This design was run with a modified .lib file in place of the original IHP SG13G2 PDK's. Gate delays, capacitances and power were changed (see the excerpt below), so these are not the results of the original IHP SG13G2. The PDK's .lef, .gds and wire RC files are unchanged.

===== src/rtl/mem_pkg.sv =====
// Shared types and timing defaults for the DDR4 command issuer.
// Holds the command encoding, FSM state type and default timing values.
package mem_pkg;
   localparam int ADDRWIDTH_D = 17;
   localparam int COLWIDTH_D  = 10;
   localparam int BGWIDTH_D   = 2;
   localparam int BAWIDTH_D   = 2;
   localparam int BL_D        = 8;
   localparam int TRP_D       = 4;
   localparam int TRCD_D      = 4;
   localparam int TCL_D       = 5;
   localparam int TCWL_D      = 4;

   // Opcode carried on A[top:top-2] for non-activate commands.
   localparam logic [2:0] OP_RD  = 3'b101;
   localparam logic [2:0] OP_WR  = 3'b100;
   localparam logic [2:0] OP_PRE = 3'b010;

   typedef enum logic [2:0] {CMD_NOP, CMD_ACT, CMD_RD, CMD_WR, CMD_PRE} cmd_e;

   typedef enum logic [2:0] {
      IDLE, PRE, WAIT_RP, ACT, WAIT_RCD, CAS, WAIT_LAT, BURST
   } state_e;

   function automatic int max2(input int a, input int b);
      return (a > b) ? a : b;
   endfunction
endpackage


===== src/rtl/open_row_table.sv =====
// Per-bank open-row tracker: one valid bit and row address per bank.
// Lookup is combinational; set (ACT) and clear (PRE) land on the clock edge.
module open_row_table #(
   parameter int IDXW = 4,
   parameter int ROWW = 17
) (
   input  logic            clk,
   input  logic            reset_n,
   input  logic [IDXW-1:0] lookup_idx,
   output logic            lookup_valid,
   output logic [ROWW-1:0] lookup_row,
   input  logic            set_en,
   input  logic [IDXW-1:0] set_idx,
   input  logic [ROWW-1:0] set_row,
   input  logic            clr_en,
   input  logic [IDXW-1:0] clr_idx
);
   localparam int NBANKS = 1 << IDXW;

   logic [NBANKS-1:0] vld;
   logic [ROWW-1:0]   rows [NBANKS];

   always_ff @(posedge clk) begin
      if (!reset_n) begin
         vld <= '0;
      end else begin
         if (clr_en) vld[clr_idx] <= 1'b0;
         if (set_en) vld[set_idx] <= 1'b1;
      end
   end

   // Row storage needs no reset; it is only trusted behind its valid bit.
   always_ff @(posedge clk) begin
      if (set_en) rows[set_idx] <= set_row;
   end

   assign lookup_valid = vld[lookup_idx];
   assign lookup_row   = rows[lookup_idx];
endmodule


===== src/rtl/mem_cmd_issuer.sv =====
// Single-rank DDR4 command issuer: one request in flight, open-page policy,
// PRE/ACT/CAS sequencing with fixed timing and a DQ window per burst.
module mem_cmd_issuer
   import mem_pkg::*;
#(
   parameter int ADDRWIDTH = ADDRWIDTH_D,
   parameter int COLWIDTH  = COLWIDTH_D,
   parameter int BGWIDTH   = BGWIDTH_D,
   parameter int BAWIDTH   = BAWIDTH_D,
   parameter int BL        = BL_D,
   parameter int TRP       = TRP_D,
   parameter int TRCD      = TRCD_D,
   parameter int TCL       = TCL_D,
   parameter int TCWL      = TCWL_D
) (
   input  logic                                            clk,
   input  logic                                            reset_n,
   input  logic                                            req_valid,
   output logic                                            req_ready,
   input  logic                                            req_wr,
   input  logic [BGWIDTH+BAWIDTH+ADDRWIDTH+COLWIDTH-1:0]   req_addr,
   input  logic                                            stall,
   output logic                                            cke,
   output logic                                            cs_n,
   output logic                                            act_n,
   output logic [ADDRWIDTH-1:0]                            A,
   output logic [BGWIDTH-1:0]                              bg,
   output logic [BAWIDTH-1:0]                              ba,
   output logic                                            rd_window,
   output logic                                            wr_window,
   output logic                                            rsp_valid
);
   localparam int IDXW = BGWIDTH + BAWIDTH;
   localparam int REQW = IDXW + ADDRWIDTH + COLWIDTH;
   localparam int TMAX = max2(max2(max2(TRP, TRCD), max2(TCL, TCWL)), BL);
   localparam int CNTW = $clog2(TMAX) + 1;

   state_e              state;
   logic                wr_q;
   logic [REQW-1:0]     addr_q;
   logic [CNTW-1:0]     cnt;
   logic [CNTW-1:0]     lat;
   logic                lk_valid, hit, issue;
   logic [ADDRWIDTH-1:0] lk_row;
   cmd_e                cmd;

   wire [IDXW-1:0]      req_idx = req_addr[REQW-1 -: IDXW];
   wire [ADDRWIDTH-1:0] req_row = req_addr[COLWIDTH +: ADDRWIDTH];
   wire [IDXW-1:0]      idx_q   = addr_q[REQW-1 -: IDXW];
   wire [ADDRWIDTH-1:0] row_q   = addr_q[COLWIDTH +: ADDRWIDTH];
   wire [COLWIDTH-1:0]  col_q   = addr_q[COLWIDTH-1:0];

   open_row_table #(.IDXW(IDXW), .ROWW(ADDRWIDTH)) u_tbl (
      .clk          (clk),
      .reset_n      (reset_n),
      .lookup_idx   (req_idx),
      .lookup_valid (lk_valid),
      .lookup_row   (lk_row),
      .set_en       (cmd == CMD_ACT),
      .set_idx      (idx_q),
      .set_row      (row_q),
      .clr_en       (cmd == CMD_PRE),
      .clr_idx      (idx_q)
   );

   assign hit       = lk_valid && (lk_row == req_row);
   assign req_ready = cke && (state == IDLE) && !stall;
   assign lat       = wr_q ? CNTW'(TCWL) : CNTW'(TCL);

   // Command pins decode the current state so a stall defers the command in
   // the very cycle it is raised; wait timers have already expired by then.
   assign issue = !stall && (state == PRE || state == ACT || state == CAS);

   always_comb begin
      cmd = CMD_NOP;
      if (issue) begin
         case (state)
            PRE:     cmd = CMD_PRE;
            ACT:     cmd = CMD_ACT;
            default: cmd = wr_q ? CMD_WR : CMD_RD;
         endcase
      end
   end

   always_comb begin
      cs_n  = 1'b1;
      act_n = 1'b1;
      A     = '0;
      bg    = '0;
      ba    = '0;
      if (cmd != CMD_NOP) begin
         cs_n = 1'b0;
         {bg, ba} = idx_q;
         case (cmd)
            CMD_ACT: begin
               act_n = 1'b0;
               A     = row_q;
            end
            CMD_PRE: A[ADDRWIDTH-1 -: 3] = OP_PRE;
            CMD_RD: begin
               A[ADDRWIDTH-1 -: 3] = OP_RD;
               A[COLWIDTH-1:0]     = col_q;
            end
            CMD_WR: begin
               A[ADDRWIDTH-1 -: 3] = OP_WR;
               A[COLWIDTH-1:0]     = col_q;
            end
            default: ;
         endcase
      end
   end

   assign rd_window = (state == BURST) && !wr_q;
   assign wr_window = (state == BURST) && wr_q;
   assign rsp_valid = (state == BURST) && (cnt == '0);

   always_ff @(posedge clk) begin
      if (!reset_n) begin
         state  <= IDLE;
         cke    <= 1'b0;
         cnt    <= '0;
         wr_q   <= 1'b0;
         addr_q <= '0;
      end else begin
         cke <= 1'b1;
         case (state)
            IDLE: if (req_valid && req_ready) begin
               wr_q   <= req_wr;
               addr_q <= req_addr;
               state  <= hit ? CAS : (lk_valid ? PRE : ACT);
            end
            PRE: if (issue) begin
               cnt   <= CNTW'(TRP - 1);
               state <= (TRP == 1) ? ACT : WAIT_RP;
            end
            WAIT_RP: begin
               cnt <= cnt - CNTW'(1);
               if (cnt == CNTW'(1)) state <= ACT;
            end
            ACT: if (issue) begin
               cnt   <= CNTW'(TRCD - 1);
               state <= (TRCD == 1) ? CAS : WAIT_RCD;
            end
            WAIT_RCD: begin
               cnt <= cnt - CNTW'(1);
               if (cnt == CNTW'(1)) state <= CAS;
            end
            CAS: if (issue) begin
               if (lat == CNTW'(1)) begin
                  cnt   <= CNTW'(BL - 1);
                  state <= BURST;
               end else begin
                  cnt   <= lat - CNTW'(1);
                  state <= WAIT_LAT;
               end
            end
            WAIT_LAT: begin
               if (cnt == CNTW'(1)) begin
                  cnt   <= CNTW'(BL - 1);
                  state <= BURST;
               end else begin
                  cnt <= cnt - CNTW'(1);
               end
            end
            BURST: begin
               if (cnt == '0) state <= IDLE;
               else           cnt   <= cnt - CNTW'(1);
            end
            default: state <= IDLE;
         endcase
      end
   end
endmodule


===== config.mk =====
export PLATFORM = ihp-sg13g2
export DESIGN_NAME = mem_cmd_issuer
export DESIGN_NICKNAME = d
export VERILOG_FILES = /design/src/rtl/mem_pkg.sv /design/src/rtl/open_row_table.sv /design/src/rtl/mem_cmd_issuer.sv
export SDC_FILE = /design/constraint.sdc
export NUM_CORES = 1
export LEC_CHECK = 0
export BUFFER_PORTS_ARGS = -buffer_cell sg13g2_buf_1
export CORE_UTILIZATION = 60
export DETAILED_ROUTE_END_ITERATION = 8
export GPL_TIMING_DRIVEN = 0
export LIB_FILES = /design/modified/sg13g2_stdcell_typ_1p20V_25C.lib
export PLACE_DENSITY_LB_ADDON = 0.25
export SLEW_MARGIN = 20
export SYNTH_ARGS = -nofsm -noshare
export SYNTH_HDL_FRONTEND = slang
export SYNTH_SLANG_ARGS = --single-unit

===== constraint.sdc =====
create_clock -name clk -period 3.5 [get_ports clk]
set_clock_uncertainty 0.2 [all_clocks]
set_input_delay 0.7 -clock clk [delete_from_list [all_inputs] [get_ports clk]]
set_output_delay 0.7 -clock clk [all_outputs]
set_load 0.1 [all_outputs]

===== ihp-sg13g2_excerpts/config.mk =====
# From ihp-sg13g2/config.mk (excerpt)
# The design's config.mk overrides what is set with ?=.
export DONT_USE_CELLS += \
sg13g2_lgcp_1 \
sg13g2_sighold \
sg13g2_slgcp_1 \
sg13g2_dfrbp_2
export MIN_ROUTING_LAYER    ?= Metal2
export MAX_ROUTING_LAYER    ?= Metal5

===== ihp-sg13g2_excerpts/tech.lef =====
# From ihp-sg13g2/lef/sg13g2_tech.lef (excerpt)
LAYER Metal1
  TYPE ROUTING ;
  DIRECTION HORIZONTAL ;
  PITCH 0.42 ;
  WIDTH 0.16 ;
END Metal1
LAYER Metal2
  TYPE ROUTING ;
  DIRECTION VERTICAL ;
  PITCH 0.48 ;
  WIDTH 0.20 ;
END Metal2
LAYER Metal3
  TYPE ROUTING ;
  DIRECTION HORIZONTAL ;
  PITCH 0.42 ;
  WIDTH 0.20 ;
END Metal3
LAYER Metal4
  TYPE ROUTING ;
  DIRECTION VERTICAL ;
  PITCH 0.48 ;
  WIDTH 0.20 ;
END Metal4
LAYER Metal5
  TYPE ROUTING ;
  DIRECTION HORIZONTAL ;
  PITCH 0.42 ;
  WIDTH 0.20 ;
END Metal5
# From ihp-sg13g2/lef/sg13g2_stdcell.lef (excerpt)
SITE CoreSite
  CLASS CORE ;
  SIZE 0.48 BY 3.78 ;
END CoreSite

===== ihp-sg13g2_excerpts/setRC.tcl =====
# From ihp-sg13g2/setRC.tcl (excerpt)
# Resistance in kohm and capacitance in pF, per um of wire. Final timing uses extracted values instead.
set_layer_rc -layer Metal2 -resistance 2.53519E-03 -capacitance 1.69121E-04
set_layer_rc -layer Metal3 -resistance 1.54329E-03 -capacitance 1.82832E-04
set_layer_rc -layer Metal4 -resistance 6.31424E-04 -capacitance 1.66454E-04
set_layer_rc -layer Metal5 -resistance 6.84051E-04 -capacitance 8.57431E-05
set_wire_rc -signal -resistance 2.07259E-03 -capacitance 1.73072E-04
set_wire_rc -clock -resistance 2.48603E-03 -capacitance 1.44812E-04

===== ihp-sg13g2_excerpts/modified/cells.lib =====
/* modified .lib (not the original values) */
/* Excerpt of the modified library that the flow read. Cells: for some kinds of gate, the type with
   the most instances after synthesis of the first run. It also covers part of the worst setup path
   after layout of the first run. Delay tables are given for some arcs of that path, cut to the rows
   and columns near its slews and loads. Where several tables fit an arc's edges, the slowest sets
   its delay; tables that set no delay on this path are left out. Further tables are examples, with
   their first few index points only. Everything else is left out. */
/* /design/modified/sg13g2_stdcell_typ_1p20V_25C.lib (modified) */
library (sg13g2_stdcell_typ_1p20V_25C) {
  delay_model : table_lookup;
  capacitive_load_unit (1,pf);
  leakage_power_unit : "1pW";
  time_unit : "1ns";
  voltage_unit : "1V";
  nom_voltage : 1.2;
  power_lut_template (POWER_7x7ds1) {
    variable_1 : input_transition_time;
    variable_2 : total_output_net_capacitance;
  }
  lu_table_template (TIMING_DELAY_7x7ds1) {
    variable_1 : input_net_transition;
    variable_2 : total_output_net_capacitance;
  }
  power_lut_template (passive_POWER_7x1ds1) {
    variable_1 : input_transition_time;
  }
  cell (sg13g2_a21oi_1) {
    area : 9.072;
    cell_leakage_power : 49.2251;
    pin (Y) {
      direction : "output";
      function : "!((A1*A2)+B1)";
      max_capacitance : 0.3;
    }
    pin (A1) {
      direction : "input";
      capacitance : 0.0036167;
      rise_capacitance : 0.0035831;
      fall_capacitance : 0.0036503;
    }
    pin (A2) {
      direction : "input";
      capacitance : 0.00365939;
      rise_capacitance : 0.00371498;
      fall_capacitance : 0.00360379;
    }
    pin (B1) {
      direction : "input";
      capacitance : 0.00345395;
      rise_capacitance : 0.00353856;
      fall_capacitance : 0.00336935;
    }
  }
  cell (sg13g2_a22oi_1) {
    area : 10.8486;
    pin (Y) {
      direction : "output";
      function : "!((A1*A2)+(B1*B2))";
      max_capacitance : 0.3;
      timing () {
        related_pin : "A2";
        timing_sense : negative_unate;
        timing_type : combinational;
        when : "(A1 * B1)";
        cell_fall (TIMING_DELAY_7x7ds1) {
          index_1 ("0.174, 0.3294");
          index_2 ("0.001, 0.0234, 0.039");
          values ( \
            "0.086225, 0.185609, 0.243872", \
            "0.111758, 0.232598, 0.297517" \
          );
        }
      }
    }
    pin (A1) {
      direction : "input";
      capacitance : 0.00372433;
      rise_capacitance : 0.00369668;
      fall_capacitance : 0.00375198;
    }
    pin (A2) {
      direction : "input";
      capacitance : 0.00371483;
      rise_capacitance : 0.00377647;
      fall_capacitance : 0.0036532;
    }
    pin (B1) {
      direction : "input";
      capacitance : 0.00364544;
      rise_capacitance : 0.00381006;
      fall_capacitance : 0.00348084;
    }
    pin (B2) {
      direction : "input";
      capacitance : 0.00361847;
      rise_capacitance : 0.00369455;
      fall_capacitance : 0.0035424;
    }
  }
  cell (sg13g2_and2_1) {
    area : 9.072;
    cell_leakage_power : 68.805;
    pin (X) {
      direction : "output";
      function : "(A*B)";
      max_capacitance : 0.3;
      timing () {
        related_pin : "A";
        timing_sense : positive_unate;
        timing_type : combinational;
        cell_rise (TIMING_DELAY_7x7ds1) {
          index_1 ("0.0186, 0.0966");
          index_2 ("0.001, 0.0234");
          values ( \
            "0.0483972, 0.0986099", \
            "0.0718957, 0.122819" \
          );
        }
      }
    }
    pin (A) {
      direction : "input";
      capacitance : 0.00289852;
      rise_capacitance : 0.00290058;
      fall_capacitance : 0.00289644;
    }
    pin (B) {
      direction : "input";
      capacitance : 0.00289118;
      rise_capacitance : 0.00295203;
      fall_capacitance : 0.00283032;
    }
  }
  cell (sg13g2_buf_1) {
    area : 7.2576;
    cell_leakage_power : 44.1268;
    pin (X) {
      direction : "output";
      function : "A";
      max_capacitance : 0.3;
      timing () {
        related_pin : "A";
        timing_sense : positive_unate;
        timing_type : combinational;
        cell_rise (TIMING_DELAY_7x7ds1) {
          index_1 ("0.0186, 0.0966, 0.174, 0.3294");
          index_2 ("0.001, 0.0234, 0.039, 0.0648, 0.108, 0.18");
          values ( \
            "0.0352876, 0.0818736, 0.112813, 0.163881, 0.249188, 0.391365", \
            "0.0589118, 0.105952, 0.136941, 0.18793, 0.273367, 0.415475", \
            "0.0736895, 0.121253, 0.152184, 0.203258, 0.288581, 0.430904", \
            "0.0943647, 0.14392, 0.174792, 0.225636, 0.310859, 0.453044" \
          );
        }
        cell_fall (TIMING_DELAY_7x7ds1) {
          index_1 ("0.0186, 0.0966");
          index_2 ("0.001, 0.0234");
          values ( \
            "0.0374158, 0.0766026", \
            "0.0606917, 0.100917" \
          );
        }
      }
      internal_power () {
        related_pin : "A";
        rise_power (POWER_7x7ds1) {
          index_1 ("0.0186, 0.0966, 0.174");
          index_2 ("0.001, 0.0234, 0.039");
          values ( \
            "0.00417153, 0.00447083, 0.00446314", \
            "0.00397343, 0.00421875, 0.00427481", \
            "0.00400116, 0.00418113, 0.00418742" \
          );
        }
      }
    }
    pin (A) {
      direction : "input";
      capacitance : 0.00205968;
      rise_capacitance : 0.00208638;
      fall_capacitance : 0.00203299;
    }
  }
  cell (sg13g2_dfrbpq_1) {
    area : 48.9888;
    cell_leakage_power : 372.677;
    pin (Q) {
      direction : "output";
      function : "IQ";
      max_capacitance : 0.3;
      timing () {
        related_pin : "CLK";
        timing_sense : non_unate;
        timing_type : rising_edge;
        cell_rise (TIMING_DELAY_7x7ds1) {
          index_1 ("0.0186, 0.0966");
          index_2 ("0.001, 0.0234, 0.039");
          values ( \
            "0.0890978, 0.126287, 0.150977", \
            "0.110513, 0.14803, 0.172786" \
          );
        }
      }
    }
    pin (CLK) {
      direction : "input";
      capacitance : 0.00304665;
      rise_capacitance : 0.00326629;
      fall_capacitance : 0.0027904;
      internal_power () {
        rise_power (passive_POWER_7x1ds1) {
          index_1 ("0.0186, 0.0966, 0.174");
          values ( \
            "0.00762229, 0.00735574, 0.00737396" \
          );
        }
      }
    }
    pin (D) {
      direction : "input";
      capacitance : 0.00156158;
      rise_capacitance : 0.00155048;
      fall_capacitance : 0.00157269;
    }
    pin (RESET_B) {
      direction : "input";
      capacitance : 0.00559533;
      rise_capacitance : 0.00560625;
      fall_capacitance : 0.00558622;
    }
    ff (IQ,IQN) {
      clear : "RESET_B'";
      clocked_on : "CLK";
      next_state : "D";
    }
  }
  cell (sg13g2_inv_1) {
    area : 5.4432;
    cell_leakage_power : 27.0914;
    pin (Y) {
      direction : "output";
      function : "!(A)";
      max_capacitance : 0.3;
      timing () {
        related_pin : "A";
        timing_sense : negative_unate;
        timing_type : combinational;
        cell_rise (TIMING_DELAY_7x7ds1) {
          index_1 ("0.0186, 0.0966");
          index_2 ("0.001, 0.0234");
          values ( \
            "0.0137783, 0.0568809", \
            "0.0266884, 0.0853439" \
          );
        }
      }
    }
    pin (A) {
      direction : "input";
      capacitance : 0.00235131;
      rise_capacitance : 0.00239374;
      fall_capacitance : 0.00230888;
    }
  }
  cell (sg13g2_mux2_1) {
    area : 18.144;
    cell_leakage_power : 118.243;
    pin (X) {
      direction : "output";
      function : "(!S*A0)+(S*A1)";
      max_capacitance : 0.3;
      timing () {
        related_pin : "A0";
        timing_sense : positive_unate;
        timing_type : combinational;
        cell_rise (TIMING_DELAY_7x7ds1) {
          index_1 ("0.0186, 0.0966");
          index_2 ("0.001, 0.0234, 0.039");
          values ( \
            "0.0668757, 0.126655, 0.16423", \
            "0.0969375, 0.156998, 0.194655" \
          );
        }
      }
      internal_power () {
        related_pin : "S";
        rise_power (POWER_7x7ds1) {
          index_1 ("0.0186, 0.0966");
          index_2 ("0.001, 0.0234, 0.039");
          values ( \
            "0.00689835, 0.0071876, 0.0072085", \
            "0.00682893, 0.00710351, 0.0071479" \
          );
        }
      }
    }
    pin (A0) {
      direction : "input";
      capacitance : 0.00294738;
      rise_capacitance : 0.00299239;
      fall_capacitance : 0.00290236;
    }
    pin (A1) {
      direction : "input";
      capacitance : 0.00305769;
      rise_capacitance : 0.00310251;
      fall_capacitance : 0.00301286;
    }
    pin (S) {
      direction : "input";
      capacitance : 0.00535333;
      rise_capacitance : 0.00540239;
      fall_capacitance : 0.00530427;
    }
  }
  cell (sg13g2_nand2_1) {
    area : 7.2576;
    cell_leakage_power : 56.0595;
    pin (Y) {
      direction : "output";
      function : "!(A*B)";
      max_capacitance : 0.3;
    }
    pin (A) {
      direction : "input";
      capacitance : 0.0023376;
      rise_capacitance : 0.00237139;
      fall_capacitance : 0.00230382;
    }
    pin (B) {
      direction : "input";
      capacitance : 0.00241228;
      rise_capacitance : 0.00250778;
      fall_capacitance : 0.00231676;
    }
  }
  cell (sg13g2_nand2_2) {
    area : 10.8864;
    pin (Y) {
      direction : "output";
      function : "!(A*B)";
      max_capacitance : 0.6;
      timing () {
        related_pin : "B";
        timing_sense : negative_unate;
        timing_type : combinational;
        cell_fall (TIMING_DELAY_7x7ds1) {
          index_1 ("0.0186, 0.0966");
          index_2 ("0.001, 0.0468");
          values ( \
            "0.0288442, 0.114539", \
            "0.0493257, 0.146332" \
          );
        }
      }
    }
    pin (A) {
      direction : "input";
      capacitance : 0.00452921;
      rise_capacitance : 0.00460422;
      fall_capacitance : 0.00445421;
    }
    pin (B) {
      direction : "input";
      capacitance : 0.00462764;
      rise_capacitance : 0.00482137;
      fall_capacitance : 0.0044339;
    }
  }
  cell (sg13g2_nor2_1) {
    area : 7.2576;
    cell_leakage_power : 58.0465;
    pin (Y) {
      direction : "output";
      function : "!(A+B)";
      max_capacitance : 0.3;
    }
    pin (A) {
      direction : "input";
      capacitance : 0.00310149;
      rise_capacitance : 0.00307242;
      fall_capacitance : 0.00313056;
    }
    pin (B) {
      direction : "input";
      capacitance : 0.00297744;
      rise_capacitance : 0.00305263;
      fall_capacitance : 0.00290225;
    }
  }
  cell (sg13g2_nor2b_1) {
    area : 9.072;
    pin (Y) {
      direction : "output";
      function : "!(A+!B_N)";
      max_capacitance : 0.3;
      timing () {
        related_pin : "A";
        timing_sense : negative_unate;
        timing_type : combinational;
        cell_rise (TIMING_DELAY_7x7ds1) {
          index_1 ("0.0186, 0.0966");
          index_2 ("0.001, 0.0234");
          values ( \
            "0.0268447, 0.127747", \
            "0.0442731, 0.154554" \
          );
        }
      }
    }
    pin (A) {
      direction : "input";
      capacitance : 0.00298195;
      rise_capacitance : 0.00305733;
      fall_capacitance : 0.00290657;
    }
    pin (B_N) {
      direction : "input";
      capacitance : 0.00231125;
      rise_capacitance : 0.00234205;
      fall_capacitance : 0.00228045;
    }
  }
  cell (sg13g2_o21ai_1) {
    area : 9.072;
    cell_leakage_power : 48.1232;
    pin (Y) {
      direction : "output";
      function : "!((A1+A2)*B1)";
      max_capacitance : 0.3;
      timing () {
        related_pin : "A1";
        timing_sense : negative_unate;
        timing_type : combinational;
        cell_rise (TIMING_DELAY_7x7ds1) {
          index_1 ("0.0186, 0.0966, 0.174");
          index_2 ("0.001, 0.0234, 0.039");
          values ( \
            "0.0681783, 0.2281, 0.337604", \
            "0.0972553, 0.261153, 0.370945", \
            "0.116162, 0.28944, 0.399635" \
          );
        }
      }
    }
    pin (A1) {
      direction : "input";
      capacitance : 0.0034727;
      rise_capacitance : 0.00356811;
      fall_capacitance : 0.00337729;
    }
    pin (A2) {
      direction : "input";
      capacitance : 0.00344082;
      rise_capacitance : 0.00363337;
      fall_capacitance : 0.00324827;
    }
    pin (B1) {
      direction : "input";
      capacitance : 0.00330592;
      rise_capacitance : 0.00339861;
      fall_capacitance : 0.00321323;
    }
  }
  cell (sg13g2_or2_1) {
    area : 9.072;
    cell_leakage_power : 66.6391;
    pin (X) {
      direction : "output";
      function : "(A+B)";
      max_capacitance : 0.3;
      timing () {
        related_pin : "A";
        timing_sense : positive_unate;
        timing_type : combinational;
        cell_rise (TIMING_DELAY_7x7ds1) {
          index_1 ("0.0186, 0.0966");
          index_2 ("0.001, 0.0234");
          values ( \
            "0.045657, 0.0990962", \
            "0.0757596, 0.129623" \
          );
        }
      }
    }
    pin (A) {
      direction : "input";
      capacitance : 0.00222187;
      rise_capacitance : 0.00221337;
      fall_capacitance : 0.00223037;
    }
    pin (B) {
      direction : "input";
      capacitance : 0.00206741;
      rise_capacitance : 0.00211406;
      fall_capacitance : 0.00202074;
    }
  }
  cell (sg13g2_tiehi) {
    area : 7.2576;
    cell_leakage_power : 40.6463;
    pin (L_HI) {
      direction : "output";
      function : "1";
    }
  }
  cell (sg13g2_xnor2_1) {
    area : 14.5152;
    cell_leakage_power : 87.6452;
    pin (Y) {
      direction : "output";
      function : "!(A^B)";
      max_capacitance : 0.3;
      timing () {
        related_pin : "A";
        timing_sense : non_unate;
        timing_type : combinational;
        cell_rise (TIMING_DELAY_7x7ds1) {
          index_1 ("0.0186, 0.0966");
          index_2 ("0.001, 0.0234");
          values ( \
            "0.0500444, 0.171502", \
            "0.0753828, 0.201096" \
          );
        }
      }
    }
    pin (A) {
      direction : "input";
      capacitance : 0.0047223;
      rise_capacitance : 0.00475018;
      fall_capacitance : 0.00469442;
    }
    pin (B) {
      direction : "input";
      capacitance : 0.00427418;
      rise_capacitance : 0.00429207;
      fall_capacitance : 0.00425629;
    }
  }
}

Results with the modified .lib:
Word level (Yosys, flattened, before mapping):

Memory sizes are Yosys's and may differ from the RTL's.
Cells that the tools add are included.

* output and inout bits: 28
* input bits: 36
* memories: 1
* memory bits (writable): 272
* word-level logic and storage cells: 103
* flip-flop bits (word level): 56

Memory list
* u_tbl.rows: depth 16, width 17, rd ports 1, clocked after Yosys merged registers in 0, write ports 1, line open_row_table.sv:21 `logic [ROWW-1:0] rows [NBANKS];`

* eq/ne operators: 24
* reduce and logical (&&, ||, !) cells: 23
* bitwise gates (word level): 3
* order comparisons: 3
* muxes and demuxes: 41
* add/sub/neg operators: 2

Operators with widths (number)
* 16-bit 2-to-1 mux: 3
* 3-bit 2-to-1 mux: 10
* 4-bit 2-to-1 mux: 6
* 3-bit case mux with 8 select lines: 1
* 10-bit case mux with 2 select lines: 1
* 4-bit case mux with 5 select lines: 1
* 17-bit == test: 1
* 17-bit 2-to-1 mux: 1
* 16-bit AND: 1
* 16-bit inverter: 1
* 16-bit OR: 1
* 3-bit == test, second input constant: 5
* 2-bit != test, second input constant: 7
* 3-bit by 2-bit == test with 1-bit output, second input constant: 4
* 3-bit case mux with 4 select lines: 1
* 1-bit 2-to-1 mux: 11
* 4-bit by 5-bit < comparator with 1-bit output, second input constant: 2
* 3-bit by 1-bit == test with 1-bit output, second input constant: 3
* 1-bit logical AND: 9
* 8-bit AND reduction: 1
* 2-bit 2-to-1 mux: 3
* 2-bit by 1-bit != test with 1-bit output, second input constant: 3
* 3-bit case mux with 2 select lines: 1
* 2-bit OR reduction: 3
* 14 further kinds: 16

Longest topological paths before layout:

Gate-level depths: netlist of the first run.

* depth after elaboration: 10
* mapped depth: 11
* gate-level depth less buffers: 7

By module:

From an unflattened synthesis of the first run, not the netlist that was laid out.

* cells, all modules: 1140
* area total of the unflattened synthesis: 29400.5 µm²

Modules (own cells, without submodules)
* open_row_table: sequential area each 14108.8 µm², instances 1, cells each 878, area an instance 24910.4 µm²
* mem_cmd_issuer: sequential area each 1959.6 µm², instances 1, cells each 262, area an instance 4490.1 µm²

Worst setup path before layout of the first run:

No wires, ideal clock.

* path kind: input port to output port
* start: input stall
* end: output ba[0]
* slack: 934 ps
* buffers on the path: 0
* stages on the path: 5
* data arrival time: 1666 ps
* required time: 2600 ps
* cell sequence: inv_1 > nand2_2 > a21oi_1 > inv_1 > nor2_1

* word-level cells in the longest chain between the ends: 5

RTL lines
* start, declared: line mem_cmd_issuer.sv:22 `input logic stall,`
* 1-bit zero test: line mem_cmd_issuer.sv:72 `assign issue = !stall && (state == PRE || state == ACT || state == CAS);`
* 1-bit logical AND: line mem_cmd_issuer.sv:72
* 3-bit 2-to-1 mux: line mem_cmd_issuer.sv:76 `if (issue) begin`
* 3-bit nonzero test: line mem_cmd_issuer.sv:91 `if (cmd != CMD_NOP) begin`
* 2-bit 2-to-1 mux: line mem_cmd_issuer.sv:91
* end, declared: line mem_cmd_issuer.sv:28 `output logic [BAWIDTH-1:0] ba,`

No other way between the ends.

Final worst setup path of the first run:

* start: input stall
* end: output A[8]

* word-level cells in the longest chain between the ends: 7
* elaborated cells between the ends (all ways): 10
* classes of those cells: eq/ne: 3; mux: 3; reduce/logical: 4

RTL lines
* 1-bit zero test (*): line mem_cmd_issuer.sv:72
* 1-bit logical AND (*): line mem_cmd_issuer.sv:72
* 3-bit 2-to-1 mux (*): line mem_cmd_issuer.sv:76
* 3-bit by 2-bit == test with 1-bit output: line mem_cmd_issuer.sv:94 `case (cmd)`
* 2-bit OR reduction (no line)
* 10-bit case mux with 2 select lines: line mem_cmd_issuer.sv:94
* 17-bit 2-to-1 mux (*): line mem_cmd_issuer.sv:91
* end, declared: line mem_cmd_issuer.sv:26 `output logic [ADDRWIDTH-1:0] A,`

Every way passes the cells marked *; elsewhere a longest branch is shown, timed or not.

Cells and area after synthesis of the first run, for the excerpt's cell types:

Cells by type
* dfrbpq_1: number 328, area 16068.3 µm²
* mux2_1: number 312, area 5660.9 µm²
* buf_1: number 63, area 457.2 µm²
* nand2_1: number 62, area 450.0 µm²
* a21oi_1: number 49, area 444.5 µm²
* nor2_1: number 46, area 333.8 µm²
* inv_1: number 32, area 174.2 µm²
* o21ai_1: number 30, area 272.2 µm²
* a22oi_1: number 20, area 217.0 µm²
* and2_1: number 14, area 127.0 µm²
* nor2b_1: number 14, area 127.0 µm²
* xnor2_1: number 12, area 174.2 µm²
* or2_1: number 4, area 36.3 µm²
* nand2_2: number 1, area 10.9 µm²
* tiehi: number 1, area 7.3 µm²
* other types (20): number 205, area 4396.3 µm²
* all cells: number 1193, area 28957.1 µm²

Worst setup path after layout of the first run, arc by arc:

Extracted parasitics: loads include the wires, and delays are computed at the effective capacitance, not at the whole load.

* path kind: input port to output port
* input arrival: 0.7000 ns

Arcs
* buf_1: arc A -> X, edges fall -> fall, wire delay to the input 0.0000 ns, slew at the input 0.0001 ns, load capacitance 0.0079 pF, cell delay 0.0439 ns
* inv_1: arc A -> Y, edges fall -> rise, wire delay to the input 0.0001 ns, slew at the input 0.0234 ns, load capacitance 0.0233 pF, cell delay 0.0583 ns
* nand2_2: arc B -> Y, edges rise -> fall, wire delay to the input 0.0002 ns, slew at the input 0.0665 ns, load capacitance 0.0302 pF, cell delay 0.1003 ns
* nor2b_1: arc A -> Y, edges fall -> rise, wire delay to the input 0.0001 ns, slew at the input 0.0873 ns, load capacitance 0.0042 pF, cell delay 0.0575 ns
* buf_4: arc A -> X, edges rise -> rise, wire delay to the input 0.0000 ns, slew at the input 0.0486 ns, load capacitance 0.0170 pF, cell delay 0.0710 ns
* buf_1: arc A -> X, edges rise -> rise, wire delay to the input 0.0002 ns, slew at the input 0.0245 ns, load capacitance 0.0431 pF, cell delay 0.1218 ns
* buf_1: arc A -> X, edges rise -> rise, wire delay to the input 0.0005 ns, slew at the input 0.1282 ns, load capacitance 0.0210 pF, cell delay 0.1069 ns
* buf_1: arc A -> X, edges rise -> rise, wire delay to the input 0.0000 ns, slew at the input 0.0666 ns, load capacitance 0.0822 pF, cell delay 0.2112 ns
* a22oi_1: arc A2 -> Y, edges rise -> fall, wire delay to the input 0.0008 ns, slew at the input 0.2398 ns, load capacitance 0.0046 pF, cell delay 0.1143 ns
* inv_1: arc A -> Y, edges fall -> rise, wire delay to the input 0.0000 ns, slew at the input 0.0680 ns, load capacitance 0.0043 pF, cell delay 0.0298 ns
* buf_1: arc A -> X, edges rise -> rise, wire delay to the input 0.0000 ns, slew at the input 0.0232 ns, load capacitance 0.1034 pF, cell delay 0.2402 ns

* data arrival time: 1.8589 ns
* required time: 2.6000 ns
* slack: 0.7411 ns

Results with the modified .lib:
==> results.sh, run 1 <==
export IMPL_post_synth_top_area_cell="sg13g2_dfrbpq_1"
export IMPL_vias_per_cell=6.38
export IMPL_path_delay_family="buffers and inverters"
export IMPL_route_vias_total=11100
export IMPL_detail_route_drc_violations=0
export IMPL_finalCoreUtilization=0.740
export IMPL_finalNetCount=1778
export IMPL_fmax_ghz=0.362
export IMPL_ys_seq_area_frac=0.555
export IMPL_mapped_cell_area_mm2=0.0290
export IMPL_synth_area_leaders="sg13g2_dfrbpq_1 (55%), sg13g2_mux2_1 (20%), sg13g2_mux4_1 (9.2%), sg13g2_buf_1 (1.6%), sg13g2_nand2_1 (1.6%)"
export IMPL_ctsRootBufferMaster="sg13g2_buf_8"
export IMPL_total_of_flip_flops_plus_latches_after_synthesis=328
export IMPL_critPathArrivalTime_ns=1.86
export IMPL_initialDrtViolationCount=662
export IMPL_dp_final_hpwl_um=50100
export IMPL_port_buffers=59
export IMPL_timing_critical_path_mode_cell="sg13g2_buf_1"
export IMPL_hold_violation_total_from_the_final_report=1
export IMPL_postRouteWirelength_um=66200
export IMPL_grt_overflow=0
export IMPL_clock_sink_count=328
export IMPL_placed_cells=1687
export IMPL_ys_warn_count=1
export IMPL_detailedPlace_worstSlack_ns=0.729
export IMPL_tritoncts_clock_tree="built"
export IMPL_status="finished, violations left"
export IMPL_taps=0
export IMPL_grt_setup_unrepaired="false"
export IMPL_drv_fanout=0
export IMPL_grt_start_max_net_pins=9
export IMPL_synth_main_ff_cell="sg13g2_dfrbpq_1"
export IMPL_drv_max_cap_violation_count=0
export IMPL_ir_worst_vdd_mv=3.78
export IMPL_worstPathCellList="buf_1 -> inv_1 -> nand2_2 -> nor2b_1 -> buf_4 -> buf_1 -> buf_1 -> buf_1 -> a22oi_1 -> inv_1 -> buf_1"
export IMPL_crit_path_max_incr_delay_ns=0.24
export IMPL_grt_pass1_vias=11600
export IMPL_synth_top_cells_by_count="sg13g2_dfrbpq_1 (328), sg13g2_mux2_1 (312), sg13g2_mux4_1 (70)"
export IMPL_cts_max_level=3
export IMPL_report_final_setup_viol=0
export IMPL_top_level_ports=64
export IMPL_layout_cells_non_filler=1747
export IMPL_synthMostInstantiatedCell="sg13g2_dfrbpq_1"
export IMPL_clock_latency_ns=0.21
export IMPL_area_growth_syn_to_layout_pct=20.8
export IMPL_synth_cell_type_count=35
export IMPL_cts_made_buffers=50
export IMPL_layout_drive_gt1_share=0.0681
export IMPL_critical_path_buf_inv_count=8
export IMPL_slew_headroom=0.834
export IMPL_cts_setup_buffers=0
export IMPL_crit_path_end_kind="output pin"
export IMPL_syn_mean_instance_area_um2=24.3
export IMPL_postSynthCellCount=1193
export IMPL_cpMaxStageDelayCell="sg13g2_buf_1"
export IMPL_drt_pass1_iterations=4
export IMPL_layout_setup_ws_ns=0.741
export IMPL_final_min_clock_period_ns=2.76
export IMPL_die_x_um=255
export IMPL_crit_fanout=8
export IMPL_worst_setup_path_start_kind="input port"
export IMPL_fp_dieArea_mm2=0.0649
export IMPL_path_clk_slew_ns=0.02
export IMPL_antenna_found_initial=0
export IMPL_antenna_left=0
export IMPL_power_leakage_nw=661
export IMPL_grt_pass1_wl_um=96200
export IMPL_clockBufferDepth=3
export IMPL_synthDominantCellAreaShare=0.555
export IMPL_floorplan_initialDensity=0.613
export IMPL_setup_tns_ns=0
export IMPL_avgRoutedWirePerCell_um=37.9
export IMPL_globalRouteTotalUtil=0.134
export IMPL_finalWeightedCongestion=0.492
export IMPL_finalMaxSlewViolations=0
export IMPL_p_per_area_mw_per_mm2=191
export IMPL_rows=57
export IMPL_timing_critical_path_required_ns=2.60
export IMPL_failed_checks="hold timing"
export IMPL_worst_slew_pin_transition_ns=0.416
export IMPL_timing_setup_critical_path_class="in2out"
export IMPL_hold_worst_slack_ns=-0.000368
export IMPL_core_area_mm2=0.0473
export IMPL_finalCritPeriodShare=0.788
export IMPL_cts_repair_resized=0
export IMPL_die_y_um=255
export IMPL_min_path_type="reg2reg"
export IMPL_antenna_cells_inserted=0
-- per-layer routing --
| metal | GRT usage | vias up | routed length, um |
|---|---|---|---|
| Metal3 | 0.218 | 419 | 30000 |
| Metal1 | - | 5386 | - |
| Metal2 | 0.320 | 5333 | 32900 |
| Metal5 | 0 | - | 67 |
| Metal4 | 0.00767 | 4 | 3270 |
-- stage by stage --
stage	total power [mW]	cell area, um2
floorplan	3.83	31300
global placement	3.92	31800
detailed placement	3.95	32500
CTS	6.64	35000
global route	6.82	35000
finish	6.68	35000
-- repair_timing --
item	in CTS	in global routing
endpoints found under the setup margin	0	0
hold buffers	3	0
endpoints found under the hold margin	3	0
-- cell families after synthesis --
logic type             Yosys count  share of synthesized area
multiplexers                   382                      0.288
flip-flops                     328                      0.555
AND/OR/NAND/NOR                200                     0.0583
buffers and inverters          154                     0.0524
AO/OA/AOI/OAI                  108                     0.0365
XOR/XNOR                        20                     0.0100
other                            1                   0.000251
-- placed cells by master (no fill, tap or decap), types with 5 or more instances in the layout --
cell,n
sg13g2_nor2b_1,14
sg13g2_buf_1,230
sg13g2_dfrbpq_1,328
sg13g2_a221oi_1,5
sg13g2_buf_16,51
sg13g2_nand4_1,6
sg13g2_and2_1,14
sg13g2_buf_8,17
sg13g2_tiehi,328
sg13g2_buf_2,22
sg13g2_nor2_1,46
sg13g2_inv_1,32
sg13g2_nand2_1,62
sg13g2_mux4_1,70
sg13g2_xnor2_1,12
sg13g2_mux2_1,312
sg13g2_nor4_1,6
sg13g2_nand2b_1,9
sg13g2_nand3_1,11
sg13g2_xor2_1,8
sg13g2_nor3_1,18
sg13g2_a22oi_1,20
sg13g2_buf_4,24
sg13g2_o21ai_1,30
sg13g2_a21oi_1,49
-- final cells by class --
type / instances / area [um2]
Sequential cell: 328 / 16100
Fill cell: 1816 / 12300
Multi-Input combinational cell: 710 / 11400
Clock buffer: 57 / 2390
Tie cell: 328 / 2380
Buffer: 120 / 1330
Timing Repair Buffer: 170 / 1260
Inverter: 34 / 189
-- power by group --
part	switching [mW]	total [mW]	internal [mW]
sequential	0.00920	3.55	3.54
clock	1.14	2.73	1.59
combinational	0.261	0.395	0.134
-- sequential cells by signal, summed over array words and instances, names as in the netlist --
signal,flops
addr_q,31
cke,1
cnt,4
state,3
u_tbl.rows,272
u_tbl.vld,16
wr_q,1
-- tightest hold or removal path, stage by stage, from the launching register on --
cell and delay [ns]:
sg13g2_dfrbpq_1 0.10, sg13g2_nand2_1 0.03, sg13g2_a21oi_1 0.05
-- path summary, 6_finish.rpt --
kind	depth (start not counted)	to	slack, ns	startpoint
max	11	A[8]	0.74	stall
min	2	addr_q[6]$_SDFFE_PN0P_	-0.0004	addr_q[6]$_SDFFE_PN0P_
max reg2reg	12	u_tbl.rows[7][11]$_DFFE_PP_	1.59	state[1]$_SDFFE_PN0P_
min reg2reg	2	addr_q[6]$_SDFFE_PN0P_	-0.0004	addr_q[6]$_SDFFE_PN0P_
No activity file was read; power rests on OpenSTA's default activity.
==> run 2, diff against run 1 <==
--- a/config.mk
+++ b/config.mk
@@ -6,7 +6,7 @@
 export NUM_CORES = 1
 export LEC_CHECK = 0
 export BUFFER_PORTS_ARGS = -buffer_cell sg13g2_buf_1
-export CORE_UTILIZATION = 60
+export CORE_UTILIZATION = 55
 export DETAILED_ROUTE_END_ITERATION = 8
 export GPL_TIMING_DRIVEN = 0
 export LIB_FILES = /design/modified/sg13g2_stdcell_typ_1p20V_25C.lib
==> constraint.sdc (replaced) <==
create_clock -name clk -period 2.22 [get_ports clk]
set_clock_uncertainty 0.2 [all_clocks]
set_input_delay 0.444 -clock clk [delete_from_list [all_inputs] [get_ports clk]]
set_output_delay 0.444 -clock clk [all_outputs]
set_load 0.1 [all_outputs]
Results with the modified .lib:
==> results.sh, run 2 (synthesized netlist as in run 1, its figures left out) <==
export IMPL_rows=60
export IMPL_min_path_type="reg2reg"
export IMPL_number_of_flip_flops_under_the_largest_register_name=272
export IMPL_layout_top_registers="u_tbl.rows (272), addr_q (31), u_tbl.vld (16)"
export IMPL_grt_pass1_wl_um=95800
export IMPL_hp_start="u_tbl.rows[5][2]$_DFFE_PP_"
export IMPL_taps=0
export IMPL_layout_drive_gt1_share=0.0771
export IMPL_ir_worst_vdd_mv=6.24
export IMPL_drv_fanout=0
export IMPL_switching_power_mw=2.23
export IMPL_antenna_left=0
export IMPL_power_combinational_fraction=0.059
export IMPL_grt_pass1_vias=11300
export IMPL_clock_sink_count=328
export IMPL_grt_start_max_net_pins=9
export IMPL_wl_metal4_um=3090
export IMPL_finalNetCount=1781
export IMPL_placed_cells=1687
export IMPL_registers_top_by_ff_count="u_tbl.rows"
export IMPL_power_leakage_nw=849
export IMPL_die_x_um=264
export IMPL_rr_startpoint="state[1]$_SDFFE_PN0P_"
export IMPL_worst_setup_path_startpoint="req_addr[29]"
export IMPL_tritoncts_clock_tree="built"
export IMPL_timing_critical_path_required_ns=2.15
export IMPL_dp_final_hpwl_um=51000
export IMPL_floorplan_initialDensity=0.558
export IMPL_hold_violation_total_from_the_final_report=0
export IMPL_drv_max_cap_violation_count=0
export IMPL_fmax_ghz=0.464
export IMPL_report_final_setup_viol=0
export IMPL_p_seq_frac=0.531
export IMPL_grt_setup_unrepaired="false"
export IMPL_post_dp_cell_area_mm2=0.0325
export IMPL_fp_dieArea_mm2=0.0699
export IMPL_clock_latency_ns=0.21
export IMPL_power_switching_fraction=0.212
export IMPL_layout_common_cells="sg13g2_dfrbpq_1 (328), sg13g2_tiehi (328), sg13g2_mux2_1 (312)"
export IMPL_final_min_clock_period_ns=2.16
export IMPL_design_area_mm2=0.0351
export IMPL_crit_fanout=8
export IMPL_metal2Wirelength_um=33300
export IMPL_p_int_mw=8.30
export IMPL_routed_wl_metal3_um=30500
export IMPL_p_per_area_mw_per_mm2=301
export IMPL_area_growth_syn_to_layout_pct=21.1
export IMPL_core_area_mm2=0.0519
export IMPL_critPathArrivalTime_ns=2.09
export IMPL_path_clk_slew_ns=0.02
export IMPL_clockBufferDepth=3
export IMPL_globalRouteTotalUtil=0.125
export IMPL_worst_slew_pin_transition_ns=0.378
export IMPL_crit_path_end_kind="flop"
export IMPL_timing_setup_critical_path_class="in2reg"
export IMPL_grt_overflow=0
export IMPL_initialDrtViolationCount=811
export IMPL_worst_setup_path_start_kind="input port"
export IMPL_finalWeightedCongestion=0.465
export IMPL_pwr_share_clk=0.410
export IMPL_finalMaxSlewViolations=0
export IMPL_finalCritPeriodShare=0.972
export IMPL_whs_path_depth=1
export IMPL_layout_cells_non_filler=1750
export IMPL_vias_per_cell=6.38
export IMPL_die_y_um=264
export IMPL_cell_depth_of_the_worst_flop_to_flop_path=13
export IMPL_port_buffers=59
export IMPL_drt_pass1_iterations=5
export IMPL_route_vias_total=11200
export IMPL_cts_max_level=3
export IMPL_ctsRootBufferMaster="sg13g2_buf_8"
export IMPL_detail_route_drc_violations=0
export IMPL_slew_headroom=0.849
export IMPL_top_level_ports=64
export IMPL_status="finished clean"
export IMPL_postRouteWirelength_um=67100
export IMPL_antenna_found_initial=0
export IMPL_cts_made_buffers=50
export IMPL_avgRoutedWirePerCell_um=38.3
export IMPL_antenna_cells_inserted=0
==> run 2: changes by cell type in the layout (fill, tap and decap cells not counted), sizes merged <==
cell / delta
dlygate4sd3: +3
==> run 2: timing repair <==
action / CTS / global route
hold buffers: 6 / 0
setup endpoints to repair: 10 / 9
resized for setup: 5 / 13
setup buffers: 0 / 0
pin swaps: 0 / 0
hold endpoints to repair: 6 / 0
==> run 2: cell type report <==
cell class	instances	area, um2
sequential	328	16100
timing repair buffer	173	1350
fill	2262	16900
tie	328	2380
multi-input combinational	710	11400
inverter	34	189
buffer	120	1330
clock buffer	57	2390
==> run 2: per-stage QoR <==
stage / power, mW / util / hold WS (ns) / setup TNS (ns) / setup WS (ns)
final: 10.5 / 0.675 / 0.00415 / 0 / 0.0625
after global routing: 10.8 / 0.675 / 0.00845 / 0 / 0.000311
after CTS: 10.5 / 0.675 / 0.00540 / 0 / 0.00184
after detailed placement: 6.22 / 0.627 / -0.0106 / -3.04 / -0.499
after global placement: 6.18 / 0.612 / -0.0139 / 0 / 0.0303
after floorplan: 6.04 / - / -0.0214 / 0 / 0.166
==> run 2: worst paths after layout <==
check / to / slack (ns)
worst max register to register: u_tbl.rows[15][15]$_DFFE_PP_ / 0.27
worst max-delay path: state[2]$_SDFFE_PN0P_ / 0.06
worst min register to register: u_tbl.rows[5][2]$_DFFE_PP_ / 0.004
worst min-delay path: u_tbl.rows[5][2]$_DFFE_PP_ / 0.004
==> run 2: power groups by stage <==
stage          sequential [mW]  clock [mW]  combinational, mW
5_1_grt                   5.60        4.52              0.670
3_3_place_gp              5.63           0              0.553
4_1_cts                   5.59        4.30              0.603
3_5_place_dp              5.63           0              0.597
2_1_floorplan             5.63           0              0.412
6_report                  5.60        4.32              0.625
==> run 2: worst max-delay path: stages <==
cell,delay [ns]
sg13g2_buf_8,0.04
sg13g2_buf_16,0.04
sg13g2_buf_2,0.13
sg13g2_buf_16,0.08
sg13g2_buf_1,0.28
sg13g2_mux2_1,0.20
sg13g2_mux4_1,0.24
sg13g2_a22oi_1,0.11
sg13g2_nand4_1,0.18
sg13g2_a22oi_1,0.12
sg13g2_nand4_1,0.11
sg13g2_o21ai_1,0.10
==> run 2: metal layers <==
layer,GRT usage,share of wire,vias to the layer above
Metal2,0.301,0.50,5357
Metal4,0.00370,0.046,12
Metal3,0.205,0.46,405
Metal5,0,0.0015,-
Metal1,-,-,5394
==> run 3, diff against run 2 <==
--- a/config.mk
+++ b/config.mk
@@ -14,4 +14,5 @@
 export SLEW_MARGIN = 20
 export SYNTH_ARGS = -nofsm -noshare
 export SYNTH_HDL_FRONTEND = slang
+export SYNTH_HIERARCHICAL = 1
 export SYNTH_SLANG_ARGS = --single-unit
Results with the modified .lib:
==> results.sh, run 3 <==
export IMPL_crit_fanout=8
export IMPL_grt_overflow=0
export IMPL_layout_drive_gt1_share=0.112
export IMPL_clockBufferDepth=3
export IMPL_timing_critical_path_mode_cell="sg13g2_buf_4"
export IMPL_count_of_filler_cells_inserted_in_the_layout=2245
export IMPL_fp_dieArea_mm2=0.0709
export IMPL_critPathArrivalTime_ns=2.07
export IMPL_ctsRootBufferMaster="sg13g2_buf_8"
export IMPL_taps=0
export IMPL_layout_top_registers="u_tbl/rows (272), addr_q (31), u_tbl/vld (16)"
export IMPL_totalPowerFinal_mw=10.6
export IMPL_cts_made_buffers=50
export IMPL_antenna_cells_inserted=0
export IMPL_postSynthCellCount=1140
export IMPL_finalNetCount=1704
export IMPL_timing_critical_path_required_ns=2.15
export IMPL_fmax_ghz=0.469
export IMPL_crit_path_end_kind="flop"
export IMPL_grt_setup_unrepaired="true"
export IMPL_synth_area_leaders="sg13g2_dfrbpq_1 (55%), sg13g2_mux2_1 (18%), sg13g2_mux4_1 (9.3%), sg13g2_buf_8 (2.2%), sg13g2_buf_16 (2.2%)"
export IMPL_timing_setup_critical_path_class="in2reg"
export IMPL_rows=60
export IMPL_drv_max_cap_violation_count=0
export IMPL_grt_start_max_net_pins=9
export IMPL_ir_worst_vdd_mv=13.6
export IMPL_layout_common_cells="sg13g2_dfrbpq_1 (328), sg13g2_tiehi (328), sg13g2_mux2_1 (298)"
export IMPL_min_path_type="reg2reg"
export IMPL_postRouteWirelength_um=59200
export IMPL_crit_path_max_incr_delay_ns=0.23
export IMPL_worst_slew_pin_transition_ns=0.416
export IMPL_synth_cell_type_count=37
export IMPL_p_per_area_mw_per_mm2=300
export IMPL_path_clk_slew_ns=0.02
export IMPL_number_of_flip_flops_under_the_largest_register_name=272
export IMPL_grt_pass1_vias=10900
export IMPL_die_x_um=266
export IMPL_die_y_um=266
export IMPL_total_of_flip_flops_plus_latches_after_synthesis=328
export IMPL_ys_warn_count=4
export IMPL_slew_headroom=0.834
export IMPL_hold_violation_total_from_the_final_report=0
export IMPL_dp_final_hpwl_um=45500
export IMPL_report_final_setup_viol=0
export IMPL_synthMostInstantiatedCell="sg13g2_dfrbpq_1"
export IMPL_final_min_clock_period_ns=2.13
export IMPL_detail_route_drc_violations=0
export IMPL_antenna_left=0
export IMPL_antenna_found_initial=0
export IMPL_registers_top_by_ff_count="u_tbl/rows"
export IMPL_clock_sink_count=328
export IMPL_clock_latency_ns=0.21
export IMPL_finalMaxSlewViolations=0
export IMPL_route_vias_total=10200
export IMPL_area_growth_syn_to_layout_pct=20.1
export IMPL_globalRouteTotalUtil=0.110
export IMPL_avgRoutedWirePerCell_um=35.4
export IMPL_synthDominantCellAreaShare=0.547
export IMPL_worst_setup_path_start_kind="input port"
export IMPL_ys_seq_area_frac=0.547
export IMPL_drt_pass1_iterations=5
export IMPL_synth_top_cells_by_count="sg13g2_dfrbpq_1 (328), sg13g2_mux2_1 (298), sg13g2_mux4_1 (72)"
export IMPL_port_buffers=63
export IMPL_drv_fanout=0
export IMPL_synth_main_ff_cell="sg13g2_dfrbpq_1"
export IMPL_mapped_cell_area_mm2=0.0294
export IMPL_path_delay_family="simple AND/OR/NAND/NOR gates"
export IMPL_vias_per_cell=6.10
export IMPL_worstPathCellList="buf_1 -> buf_8 -> buf_2 -> buf_4 -> buf_4 -> mux4_1 -> a22oi_1 -> nand2_1 -> xnor2_1 -> nand4_1 -> nor3_1 -> a221oi_1 -> nor4_1"
export IMPL_post_synth_top_area_cell="sg13g2_dfrbpq_1"
export IMPL_grt_pass1_wl_um=87000
export IMPL_tritoncts_clock_tree="built"
export IMPL_syn_mean_instance_area_um2=25.8
export IMPL_floorplan_initialDensity=0.562
export IMPL_power_leakage_nw=870
export IMPL_cts_max_level=3
export IMPL_top_level_ports=64
export IMPL_hold_worst_slack_ns=0.00183
export IMPL_status="finished clean"
export IMPL_finalCritPeriodShare=0.960
export IMPL_cpMaxStageDelayCell="sg13g2_mux4_1"
export IMPL_core_area_mm2=0.0524
export IMPL_initialDrtViolationCount=695
export IMPL_finalWeightedCongestion=0.478
export IMPL_critical_path_buf_inv_count=5
run 3: cell count changes after synthesis, moves of 10 or more:
cell            change
sg13g2_and2_1      +34
sg13g2_a21oi_1     -28
sg13g2_buf_8       +20
sg13g2_buf_4       -10
sg13g2_buf_1       -18
sg13g2_nand2_1     -32
sg13g2_nor2_1      -23
sg13g2_buf_16      +11
sg13g2_nor3_1      -14
sg13g2_a22oi_1     +30
sg13g2_mux2_1      -14
run 3: worst paths after layout:
| check | to | cells past startpoint | from | slack [ns] |
|---|---|---|---|---|
| setup / recovery | state[2]$_SDFFE_PN0P_ | 13 | req_addr[29] | 0.09 |
| hold / removal | u_tbl/vld[7]$_SDFF_PN0_ | 2 | u_tbl/vld[7]$_SDFF_PN0_ | 0.002 |
| setup reg to reg | u_tbl/rows[7][9]$_DFFE_PP_ | 16 | state[1]$_SDFFE_PN0P_ | 0.16 |
| hold reg to reg | u_tbl/vld[7]$_SDFF_PN0_ | 2 | u_tbl/vld[7]$_SDFF_PN0_ | 0.002 |
run 3: layout make-up:
cell class              count  area (um2)  share of cell area
flip-flops and latches    328       16100               0.455
multi-input cells         670       11200               0.318
clock buffers              57        2390              0.0676
tie cells                 328        2380              0.0674
plain buffers             115        1950              0.0553
repair buffers            150        1170              0.0331
inverters                  25         138             0.00390
run 3: worst register-to-register path, stage delays in order (launching register included):
cell	delay [ns]
sg13g2_dfrbpq_1	0.11
sg13g2_buf_8	0.05
sg13g2_buf_1	0.10
sg13g2_inv_1	0.06
sg13g2_nor4_2	0.11
sg13g2_buf_2	0.09
sg13g2_buf_1	0.05
sg13g2_buf_1	0.15
sg13g2_buf_1	0.17
sg13g2_nand3_1	0.10
sg13g2_buf_4	0.07
sg13g2_nor2_1	0.07
sg13g2_buf_8	0.06
sg13g2_buf_1	0.20
sg13g2_buf_16	0.10
sg13g2_buf_2	0.13
sg13g2_mux2_1	0.17
run 3: metal layers:
metal   vias to the layer above  wire length (um)  GRT usage
Metal1                     5199                 -          -
Metal2                     4768             31800      0.272
Metal3                      241             25500      0.173
Metal4                        4              1870    0.00334
Metal5                        -                25          0
run 3: repair_timing:
action	in CTS	in global routing
pin swaps	2	2
hold buffers	0	0
setup buffers	3	0
gates cloned	0	0
endpoints found under the setup margin	76	76
resized for setup	14	19
run 3: stage by stage:
step	utilization	instances	setup WS, ns	TNS (ns)	instance area (um2)
after CTS	0.674	1673	0.000485	0	35300
final	0.675	1673	0.0881	0	35300
after global placement	0.615	1529	0.0335	0	32200
after global routing	0.675	1673	-0.0145	-0.0145	35300
after floorplan	-	1466	0.284	0	31800
after detailed placement	0.627	1613	-0.429	-29.00	32800
run 3: power by group:
group / internal, mW / switching, mW
clock: 2.51 / 1.77
sequential: 5.60 / 0.0375
combinational: 0.264 / 0.432
total: 8.37 / 2.24
run 3: logic make-up after synthesis:
kind of cell | after synthesis | synth area share
AO/OA/AOI/OAI | 104 | 0.0362
buffers and inverters | 140 | 0.0711
flip-flops | 328 | 0.547
XOR/XNOR | 17 | 0.00839
AND/OR/NAND/NOR | 172 | 0.0553
multiplexers | 377 | 0.282
other | 2 | 0.000494
